### config.mk
export PLATFORM = asap7
export DESIGN_NAME = string_sender
export DESIGN_NICKNAME = d
export VERILOG_FILES = /design/src/rtl/string_sender.sv
export SDC_FILE = /design/constraint.sdc
export NUM_CORES = 1
export LEC_CHECK = 0
export ABC_AREA = 1
export BUFFER_PORTS_ARGS = -buffer_cell BUFx2_ASAP7_75t_R
export CORE_MARGIN = 2
export CORE_UTILIZATION = 50
export CORNER = BC
export CTS_CLUSTER_SIZE = 8
export DETAILED_ROUTE_END_ITERATION = 8
export PLACE_DENSITY = 0.81
export SLEW_MARGIN = 20
export SYNTH_ARGS = -nofsm -noshare
export SYNTH_HDL_FRONTEND = slang
export SYNTH_SLANG_ARGS = --single-unit
### constraint.sdc
# times in ps, capacitances in fF
create_clock -name clk -period 345 [get_ports clk]
set_input_delay 51.75 -clock clk [delete_from_list [all_inputs] [get_ports clk]]
set_output_delay 51.75 -clock clk [all_outputs]
set_load 10 [all_outputs]
### src/rtl/string_sender.sv
// Streams a ROM string, first character first, one byte per handshake to the UART TX.
// Define STRING_SENDER_CRLF_EN to append CR LF after every string.
module string_sender #(
  parameter int ID_W      = 2,
  parameter int STR_BYTES = 32,
  parameter int LEN_W     = 5
) (
  input  logic                   clk,
  input  logic                   rst,
  input  logic                   start,
  input  logic [ID_W-1:0]        id,
  output logic                   busy,
  output logic                   done,
  output logic [ID_W-1:0]        rom_id,
  input  logic [STR_BYTES*8-1:0] rom_string,
  input  logic [LEN_W-1:0]       rom_length,
  output logic [7:0]             tx_data,
  output logic                   tx_valid,
  input  logic                   tx_ready
);

  localparam logic [2:0] IDLE = 3'd0;
  localparam logic [2:0] LOAD = 3'd1;
  localparam logic [2:0] SEND = 3'd2;
  localparam logic [2:0] DONE = 3'd3;
  localparam logic [2:0] CR   = 3'd4;
  localparam logic [2:0] LF   = 3'd5;

`ifdef STRING_SENDER_CRLF_EN
  localparam bit CRLF = 1'b1;
`else
  localparam bit CRLF = 1'b0;
`endif

  logic [2:0]             state;
  logic [STR_BYTES*8-1:0] str_r;
  logic [LEN_W-1:0]       len_r;
  logic [LEN_W-1:0]       idx;

  // The string is right-justified: character i sits len-1-i bytes above bit 0.
  function automatic logic [7:0] char_at(input logic [STR_BYTES*8-1:0] s,
                                         input logic [LEN_W-1:0] len,
                                         input logic [LEN_W-1:0] i);
    logic [LEN_W-1:0]       pos;
    logic [STR_BYTES*8-1:0] sh;
    pos = len - i - LEN_W'(1);
    sh  = s >> {pos, 3'b000};
    return sh[7:0];
  endfunction

  assign busy = (state != IDLE);
  assign done = (state == DONE);

  always_ff @(posedge clk) begin
    if (rst) begin
      state    <= IDLE;
      rom_id   <= '0;
      tx_data  <= '0;
      tx_valid <= 1'b0;
      str_r    <= '0;
      len_r    <= '0;
      idx      <= '0;
    end else begin
      case (state)
        IDLE: begin
          if (start) begin
            rom_id <= id;
            state  <= LOAD;
          end
        end
        LOAD: begin
          str_r <= rom_string;
          len_r <= rom_length;
          idx   <= '0;
          if (rom_length != '0) begin
            tx_data  <= char_at(rom_string, rom_length, {LEN_W{1'b0}});
            tx_valid <= 1'b1;
            state    <= SEND;
          end else if (CRLF) begin
            tx_data  <= 8'h0D;
            tx_valid <= 1'b1;
            state    <= CR;
          end else begin
            state <= DONE;
          end
        end
        SEND: begin
          // tx_valid is always high here, so tx_ready alone marks a handshake.
          if (tx_ready) begin
            if (idx == len_r - LEN_W'(1)) begin
              if (CRLF) begin
                tx_data <= 8'h0D;
                state   <= CR;
              end else begin
                tx_valid <= 1'b0;
                state    <= DONE;
              end
            end else begin
              idx     <= idx + LEN_W'(1);
              tx_data <= char_at(str_r, len_r, idx + LEN_W'(1));
            end
          end
        end
        CR: begin
          if (tx_ready) begin
            tx_data <= 8'h0A;
            state   <= LF;
          end
        end
        LF: begin
          if (tx_ready) begin
            tx_valid <= 1'b0;
            state    <= DONE;
          end
        end
        DONE:    state <= IDLE;
        default: state <= IDLE;
      endcase
    end
  end

endmodule

==> run_results.csv, run 1 <==
group,metric,value,unit
placement,post-place-ws,10.55,ps
detailed_routing,drtIter0Drc,495,
floorplanning,fp.dieH,26.50,µm
setup_path,crit_type,"register to register",
floorplanning,ios,280,
logic_synthesis,synth_fp_nets,2291,
timing,final_max_slew_viol_count,0,
detailed_routing,ant_nets,0,
timing,setup_violations,0,
power_and_ir_drop,clkPwrFrac,0.252,
timing,fin_setup_tns,0,ps
floorplanning,start_util,0.5102,
placement,dp_hpwl,5.679,mm
cells_and_area,fin_util,0.5792,
setup_path,slowest_delay,55,ps
grt,grt_pass1_vias,18430,
setup_path,end_kind,"register",
placement,dp_cells,2335,
timing,fmax,3014,MHz
cells_and_area,multi_input_area,149.9,µm²
clocking,post_cts_resized,0,
logic_synthesis,syn_avg_cell_area,0.1252,µm²
setup_path,cp.arrival,386,ps
grt,grt_pass1_wl,11.23,mm
min_path,hold_depth,2,
timing,skew,5.957,ps
timing,period_needed,331.8,ps
cells_and_area,fillers,2422,
setup_path,start_kind,"register",
timing,rsz0062_at_grt,"false",
floorplanning,die-area,702.3,µm²
min_path,hold_end,"str_r[215]$_SDFFE_PP0P_",
timing,tightest_slew,269.1,ps
clocking,htree_levels,2,
power_and_ir_drop,p_sw_frac,0.3881,
floorplanning,core-area,496.2,µm²
power_and_ir_drop,comb_power_share,0.461,
clocking,clkSinkCount,280,
placement,portBuffers,279,
cells_and_area,area.growth.synth_to_final,13.52,%
timing,slew_headroom,0.1590,
grt,grt_usage,0.1283,
cells_and_area,drive_gt1_frac,0.4078,
logic_synthesis,synthArstFlopShare,0,
timing,hold_viol,0,
grt,grt_overflow,0,
run_status,outcome,"complete, no violations",
logic_synthesis,ys_ff_latch,280,
clocking,cts_buffers,40,
power_and_ir_drop,p_seq_frac,0.287,
setup_path,critPathMaxFanout,28,
setup_path,critPathBufInv,3,
timing,worst_slack,13.24,ps
cells_and_area,finalNetCount,2561,
detailed_routing,firstDrtPassIters,4,
logic_synthesis,dominantRegCellSynth,"DFFHQNx1",
detailed_routing,vias_per_cell,8.597,
detailed_routing,wl,7.816,mm
placement,gp_congestion,0.6102,
power_and_ir_drop,internal_power,3922,µW
placement,dpl_cell_area,268.5,µm²
cells_and_area,design_area,287.4,µm²
clocking,cts_tree,"done",
setup_path,reg2reg_from,"idx[0]$_SDFFE_PP0P_",
setup_path,r2r_cells,14,
cells_and_area,ff_latch_area,81.65,µm²
detailed_routing,routed-via-count,21120,
grt,grt_start_max_net_pins,112,
logic_synthesis,synth-seq-area-share,0.3225,
clocking,cts_root_buffer,"BUFx8",
power_and_ir_drop,cellLeakagePower,0.1757,µW
floorplanning,rows,82,
clocking,clkSlewWorstSetupHoldPaths,8,ps
logic_synthesis,synth_warnings,1,
flow_run,maxCapViolCount,0,
cells_and_area,n_antenna_cell,0,
setup_path,rr_endpoint,"tx_data[3]$_SDFFE_PP0P_",
setup_path,cp_cell_sequence,"XNOR2x2, FAx1, BUFx3, INVx2, BUFx6f, AOI21x1, NAND2x1, AOI21x1, NOR2x1, NAND2x1, NAND2x1, OAI21x1, OAI21x1, AOI21x1",
cells_and_area,stdcell_count,2457,
power_and_ir_drop,pwr_density_cell,22300,nW/µm²
power_and_ir_drop,ir_drop,6.405,mV
detailed_routing,drc,0,
setup_path,slowest_stage,"DFFHQNx1",
setup_path,critPathTopFamily,"compound AO/OA/AOI/OAI gates",
clocking,insertion_delay,71,ps
setup_path,cp_data_required_time,399,ps
clocking,max-clock-path-buffers,3,
floorplanning,die_x,26.50,µm
min_path,min-delay-start,"rom_string[215]",
min_path,worstHoldPathType,"primary input to register",
logic_synthesis,synth_area,253.2,µm²
logic_synthesis,syn_inst,2022,
logic_synthesis,ys_types,39,
setup_path,ff2ff_setup_slack,13,ps
detailed_routing,wl_per_cell,3.181,µm
timing,period_share,0.9616,
power_and_ir_drop,p_switching,2487,µW
[worst max-delay path by stage]
stage                        startpoint                      end  slack [ps]  depth (start not counted)
floorplan           idx[0]$_SDFFE_PP0P_  tx_data[3]$_SDFFE_PP0P_          31                         14
global placement    idx[0]$_SDFFE_PP0P_  tx_data[2]$_SDFFE_PP0P_          16                         12
detailed placement  idx[0]$_SDFFE_PP0P_  tx_data[5]$_SDFFE_PP0P_          11                         12
CTS                 idx[0]$_SDFFE_PP0P_  tx_data[3]$_SDFFE_PP0P_           7                         13
global route        idx[0]$_SDFFE_PP0P_  tx_data[3]$_SDFFE_PP0P_           9                         14
finish              idx[0]$_SDFFE_PP0P_  tx_data[3]$_SDFFE_PP0P_          13                         14
[synth_stat cells (8+ instances only)]
cell type    n  share of area
OA21x2     145          0.058
AOI211x1     8         0.0055
NAND2x1    316           0.11
BUFx3       23         0.0079
NOR2x1      43          0.015
XOR2x2      13         0.0082
INVx1       97          0.017
OAI21x1    112          0.052
AO21x1     200          0.069
AO22x1      16         0.0083
AO32x1      14         0.0065
BUFx2      138          0.040
AND2x2      87          0.030
OA211x2    200          0.092
BUFx6f      18          0.010
DFFHQNx1   280           0.32
AND3x1       9         0.0031
AOI21x1    227           0.10
AOI22x1     19          0.011
[cells in the final DEF (no fill, tap or decap), types with 3 or more instances in the layout]
cell	synthesis	routed
BUFx2	138	356
NAND2x1	316	316
DFFHQNx1	280	280
AOI21x1	227	227
AO21x1	200	200
OA211x2	200	200
OA21x2	145	145
OAI21x1	112	112
INVx1	97	92
AND2x2	87	87
NOR2x1	43	43
BUFx3	23	38
BUFx16f	0	37
BUFx6f	18	23
AOI22x1	19	19
AO22x1	16	16
AO32x1	14	14
XOR2x2	13	13
AND3x1	9	9
INVx2	5	9
AOI211x1	8	8
OR3x1	5	5
NOR2x2	5	5
INVx3	4	5
BUFx8	0	5
AOI221x1	4	4
INVx4	4	4
NAND3x1	4	4
AO221x1	3	3
[per-stage QoR]
| stage | power (µW) | hold WS, ps |
|---|---|---|
| 6_report | 6410 | 3.738 |
| 3_5_place_dp | 4727 | 37.70 |
| 4_1_cts | 6331 | 0.03732 |
| 3_3_place_gp | 4703 | 37.56 |
| 2_1_floorplan | 4391 | 36.35 |
| 5_1_grt | 6539 | 0.04285 |
[cells by family after synthesis]
group / count (synthesis) / share of synthesized area
compound gates: 948 / 0.4121
buf+inv: 299 / 0.08524
flops: 280 / 0.3225
fa+ha+maj: 2 / 0.001613
xor+xnor: 15 / 0.009503
simple gates: 478 / 0.1690
[power by group through the flow]
stage	combinational (µW)	sequential (µW)	clock [µW]
after global routing	3040	1850	1650
after global placement	2840	1860	0
final	2950	1840	1610
after CTS	2880	1840	1610
after detailed placement	2860	1860	0
after floorplan	2560	1830	0
[final cells by class]
type                    instances  share of cell area
clock buffers                  42             0.04434
clock inverters                 1            0.001319
inverters                     110             0.01832
multi-input cells            1443              0.5217
flip-flops and latches        280              0.2841
well taps                     164             0.01664
repair buffers                417              0.1135
[state kept, by name, indices dropped and copies added, names as in the netlist]
register / count
tx_data: 8
len_r: 5
idx: 5
str_r: 256
state: 3
tx_valid: 1
rom_id: 2
[worst register-to-register path: cells and delay by family (launching register included)]
family | cells | stage delay (ps)
compound gates | 5 | 88
buf+inv | 3 | 64
flops | 1 | 55
simple gates | 4 | 45
xor+xnor | 1 | 36
fa+ha+maj | 1 | 29
[repair_timing]
item / 4_1_cts / 5_1_grt
hold buffers: 48 / 29
endpoints found under the setup margin: 0 / 8
setup buffers: 0 / 2
hold endpoints to repair: 48 / 29
[per-layer routing]
metal,up-vias,wire length [µm],track usage
M1,7561,-,-
M2,11320,2597,0.2851
M3,1975,3573,0.2428
M4,255,1229,0.05527
M5,6,410,0.04573
M6,2,4,0.0002602
M7,-,1,0.0002389
(Power assumes the default switching activity.)
==> inputs of run 2 (changes only) <==
BUFFER_PORTS_ARGS = not set   (was -buffer_cell BUFx2_ASAP7_75t_R)
DONT_BUFFER_PORTS = 1   (was not set)
PLACE_DENSITY = 0.76   (was 0.81)
==> run_results.csv, run 2 (same netlist as run 1, synthesis figures left out) <==
group,metric,value,unit
run_status,outcome,"complete, no violations",
grt,grt_pass1_wl,12.19,mm
setup_path,r2r_cells,14,
power_and_ir_drop,ir_drop,6.873,mV
cells_and_area,stdcell_count,2495,
min_path,worstHoldPathType,"primary input to register",
placement,dp_cells,2056,
timing,fin_hold_ws,2.009,ps
cells_and_area,top_register,"str_r",
detailed_routing,drc,0,
timing,fmax,3031,MHz
floorplanning,rows,82,
grt,grt_start_max_net_pins,94,
placement,portBuffers,0,
cells_and_area,drive_gt1_frac,0.4174,
timing,final_max_slew_viol_count,0,
cells_and_area,fillers,2405,
cells_and_area,n_antenna_cell,0,
clocking,cts_setup_buffers,0,
timing,hold_viol,0,
timing,period_needed,329.9,ps
placement,post-place-ws,22.60,ps
timing,worst_slack,15.05,ps
floorplanning,die-area,702.3,µm²
cells_and_area,ff_latch_area,81.65,µm²
clocking,htree_levels,2,
floorplanning,ios,280,
floorplanning,core-area,496.2,µm²
setup_path,cp.arrival,385,ps
timing,rsz0062_at_grt,"false",
cells_and_area,reg.largest.list,"str_r (256), tx_data (8)",
detailed_routing,drtIter0Drc,550,
grt,grt_overflow,0,
cells_and_area,fin_util,0.5832,
setup_path,start_kind,"register",
timing,skew,6.877,ps
cells_and_area,multi_input_area,149.9,µm²
flow_run,maxCapViolCount,0,
cells_and_area,final_common_cell,"BUFx2",
min_path,hold_depth,2,
timing,period_share,0.9564,
setup_path,end_kind,"register",
clocking,cts_root_buffer,"BUFx8",
placement,gp_congestion,0.6204,
timing,slew_headroom,0.3478,
timing,setup_violations,0,
floorplanning,fp.dieH,26.50,µm
cells_and_area,mostFrequentLayoutCells,"396 x BUFx2, 316 x NAND2x1, 280 x DFFHQNx1, 227 x AOI21x1",
setup_path,reg2reg_from,"idx[0]$_SDFFE_PP0P_",
setup_path,critPathMaxFanout,12,
grt,grt_usage,0.1424,
detailed_routing,wl_per_cell,3.511,µm
clocking,max-clock-path-buffers,3,
clocking,clkSinkCount,280,
detailed_routing,wl,8.760,mm
cells_and_area,largest_reg_flops,256,
cells_and_area,finalNetCount,2599,
setup_path,crit_type,"register to register",
min_path,min-delay-start,"rom_string[74]",
setup_path,cp_data_required_time,400,ps
clocking,cts_buffers,40,
setup_path,rr_endpoint,"tx_data[3]$_SDFFE_PP0P_",
detailed_routing,ant_nets,0,
detailed_routing,vias_per_cell,8.840,
placement,dp_hpwl,5.704,mm
clocking,cts_tree,"done",
setup_path,ff2ff_setup_slack,15,ps
detailed_routing,routed-via-count,22060,
timing,tightest_slew,208.7,ps
min_path,hold_end,"str_r[74]$_SDFFE_PP0P_",
clocking,clkSlewWorstSetupHoldPaths,8,ps
clocking,insertion_delay,71,ps
power_and_ir_drop,cellLeakagePower,0.1771,µW
timing,fin_setup_tns,0,ps
floorplanning,die_x,26.50,µm
floorplanning,start_util,0.5102,
cells_and_area,area.growth.synth_to_final,14.30,%
grt,grt_pass1_vias,19090,
power_and_ir_drop,pwr_density_cell,22150,nW/µm²
detailed_routing,firstDrtPassIters,7,
run 2: cell types whose count changed in the layout (fill, tap and decap cells not counted), sizes merged:
cell,delta
BUF,+37
INV,+2
CKINVDC,-1
run 2: timing repair:
action / CTS / global route
resized for setup: 0 / 0
hold endpoints to repair: 275 / 57
hold buffers: 339 / 57
run 2: final cells by class:
class,instances,share of cell area
Timing Repair Buffer,455,0.1210
Tap cell,164,0.01653
Sequential cell,280,0.2822
Multi-Input combinational cell,1443,0.5181
Inverter,110,0.01819
Clock inverter,2,0.001008
Clock buffer,41,0.04293
run 2: worst max-delay path by stage:
| stage | start | end | slack [ps] | cells after the start |
|---|---|---|---|---|
| 3_3_place_gp | idx[0]$_SDFFE_PP0P_ | tx_data[3]$_SDFFE_PP0P_ | 28 | 14 |
| 3_5_place_dp | idx[0]$_SDFFE_PP0P_ | tx_data[6]$_SDFFE_PP0P_ | 23 | 13 |
| 6_report | idx[0]$_SDFFE_PP0P_ | tx_data[3]$_SDFFE_PP0P_ | 15 | 14 |
| 5_1_grt | idx[0]$_SDFFE_PP0P_ | tx_data[3]$_SDFFE_PP0P_ | 5 | 14 |
| 4_1_cts | idx[0]$_SDFFE_PP0P_ | tx_data[3]$_SDFFE_PP0P_ | 16 | 14 |
| 2_1_floorplan | idx[0]$_SDFFE_PP0P_ | tx_data[3]$_SDFFE_PP0P_ | 31 | 14 |
run 2: where the power goes:
part | internal, µW | switching, µW
Sequential | 1650 | 184
Clock | 1020 | 576
Combinational | 1240 | 1740
run 2: per-stage QoR:
stage               total power, µW  cell area (µm²)
floorplan                      4391            253.2
global placement               4601            247.8
detailed placement             4619            247.8
CTS                            6322            285.2
global route                   6534            289.4
finish                         6410            289.4
run 2: layer usage:
metal,GRT usage,wire length (µm),vias to the layer above
M7,0,0,-
M6,0,4,0
M5,0.03923,410,6
M4,0.06739,1633,324
M3,0.2772,4026,2364
M2,0.3121,2686,11720
M1,-,-,7637
run 2: critical path, cell delays in order (launching register included):
cell	delay, ps
DFFHQNx1	50
XNOR2x2	34
FAx1	20
INVx1	19
FAx1	49
BUFx6f	25
INVx2	11
BUFx3	24
AOI21x1	14
NOR2x1	13
NAND2x1	12
NAND2x1	8
OAI21x1	11
OAI21x1	9
AOI21x1	10
==> inputs of run 3 (changes only) <==
RECOVER_POWER = 25   (was not set)
==> run_results.csv, run 3 (same netlist as run 1, synthesis figures left out) <==
group,metric,value,unit
run_status,outcome,"complete, no violations",
clocking,cts_tree,"done",
timing,setup_violations,0,
timing,skew,7.180,ps
power_and_ir_drop,pwr_density_cell,22240,nW/µm²
setup_path,crit_type,"register to register",
cells_and_area,top_register,"str_r",
clocking,clkSinkCount,280,
timing,final_max_slew_viol_count,0,
cells_and_area,finalNetCount,2599,
floorplanning,die-area,702.3,µm²
clocking,clkSlewWorstSetupHoldPaths,8,ps
setup_path,crit_top_cell,"BUFx2",
cells_and_area,stdcell_count,2495,
floorplanning,fp.dieH,26.50,µm
timing,tightest_slew,260.7,ps
placement,gp_congestion,0.6204,
timing,hold_viol,0,
grt,grt_pass1_wl,12.19,mm
cells_and_area,mostFrequentLayoutCells,"403 x BUFx2, 317 x NAND2x1, 280 x DFFHQNx1, 227 x AOI21x1",
floorplanning,ios,280,
cells_and_area,area.growth.synth_to_final,14.15,%
placement,portBuffers,0,
placement,dp_cells,2056,
timing,rsz0062_at_grt,"false",
floorplanning,die_x,26.50,µm
setup_path,critPathTopFamily,"buffers and inverters",
detailed_routing,drc,0,
min_path,worstHoldPathType,"primary input to register",
grt,m3_usage,0.2772,
timing,period_share,0.9673,
setup_path,slowest_delay,104,ps
timing,fmax,2996,MHz
cells_and_area,largest_reg_flops,256,
placement,dp_hpwl,5.704,mm
clocking,post_cts_resized,0,
flow_run,maxCapViolCount,0,
clocking,htree_levels,2,
grt,grt_overflow,0,
setup_path,start_kind,"register",
grt,grt_start_max_net_pins,94,
grt,grtUsagem2,0.3121,
grt,grt_usage,0.1424,
detailed_routing,routed-via-count,22040,
power_and_ir_drop,cellLeakagePower,0.1765,µW
floorplanning,start_util,0.5102,
detailed_routing,ant_nets,0,
timing,period_needed,333.7,ps
clocking,cts_setup_buffers,0,
setup_path,critPathBufInv,3,
grt,m4_usage,0.06739,
setup_path,cp_cell_sequence,"INVx1, NOR2x2, NAND2x1, BUFx2, OA211x2, BUFx2",
timing,slew_headroom,0.1854,
floorplanning,core-area,496.2,µm²
setup_path,critPathMaxFanout,72,
detailed_routing,wl,8.751,mm
setup_path,cp_data_required_time,402,ps
cells_and_area,drive_gt1_frac,0.4161,
clocking,max-clock-path-buffers,3,
cells_and_area,n_antenna_cell,0,
floorplanning,rows,82,
detailed_routing,drtIter0Drc,518,
cells_and_area,reg.largest.list,"str_r (256), tx_data (8)",
clocking,cts_buffers,40,
setup_path,slowest_stage,"BUFx2",
cells_and_area,final_common_cell,"BUFx2",
detailed_routing,vias_per_cell,8.834,
clocking,insertion_delay,72,ps
power_and_ir_drop,ir_drop,6.877,mV
setup_path,cp.arrival,391,ps
grt,grt_pass1_vias,19090,
cells_and_area,fin_util,0.5824,
timing,fin_setup_tns,0,ps
detailed_routing,firstDrtPassIters,7,
clocking,cts_root_buffer,"BUFx8",
setup_path,end_kind,"register",
grt,busiest_layer,"M2",
detailed_routing,wl_per_cell,3.507,µm
==> run 3: where the power goes <==
part | switching [µW] | leakage [µW] | total, µW | internal, µW
Sequential | 183 | 0.0454 | 1830 | 1650
Clock | 576 | 0.0128 | 1600 | 1020
Combinational | 1740 | 0.118 | 3000 | 1260
==> run 3: per-stage QoR <==
stage	instance area [µm²]	total power, µW	setup WS (ps)	hold slack [ps]
after floorplan	253.2	4391	31.43	36.35
after global placement	247.8	4601	27.59	37.48
after detailed placement	247.8	4619	22.60	38.02
after CTS	285.2	6322	15.87	0.05294
after global routing	289.0	6555	5.193	-0.2137
final	289.0	6427	11.27	2.105
==> run 3: layout make-up <==
cell class	instances	area (µm²)
Clock inverter	2	0.2916
Timing Repair Buffer	455	34.74
Clock buffer	41	12.42
Inverter	110	5.220
Fill cell	2404	207.2
Multi-Input combinational cell	1443	149.9
Sequential cell	280	81.65
Tap cell	164	4.782
==> run 3: repair_timing <==
action	4_1_cts	5_1_grt
endpoints found under the setup margin	0	0
hold buffers	339	57
hold endpoints to repair	275	57
==> run 3: routing by layer <==
layer | wire length, µm | up-vias
M7 | 0 | -
M6 | 0 | 0
M5 | 411 | 2
M4 | 1647 | 326
M3 | 4021 | 2361
M2 | 2670 | 11710
M1 | - | 7637
==> run 3: final timing paths <==
path	startpoint	to	slack, ps	depth (start not counted)
worst min register to register	len_r[4]$_SDFFE_PP0P_	len_r[4]$_SDFFE_PP0P_	40	1
worst max register to register	state[1]$_SDFFE_PP0P_	str_r[5]$_SDFFE_PP0P_	11	6
worst max-delay path	state[1]$_SDFFE_PP0P_	str_r[5]$_SDFFE_PP0P_	11	6
worst min-delay path	rom_string[74]	str_r[74]$_SDFFE_PP0P_	2	2
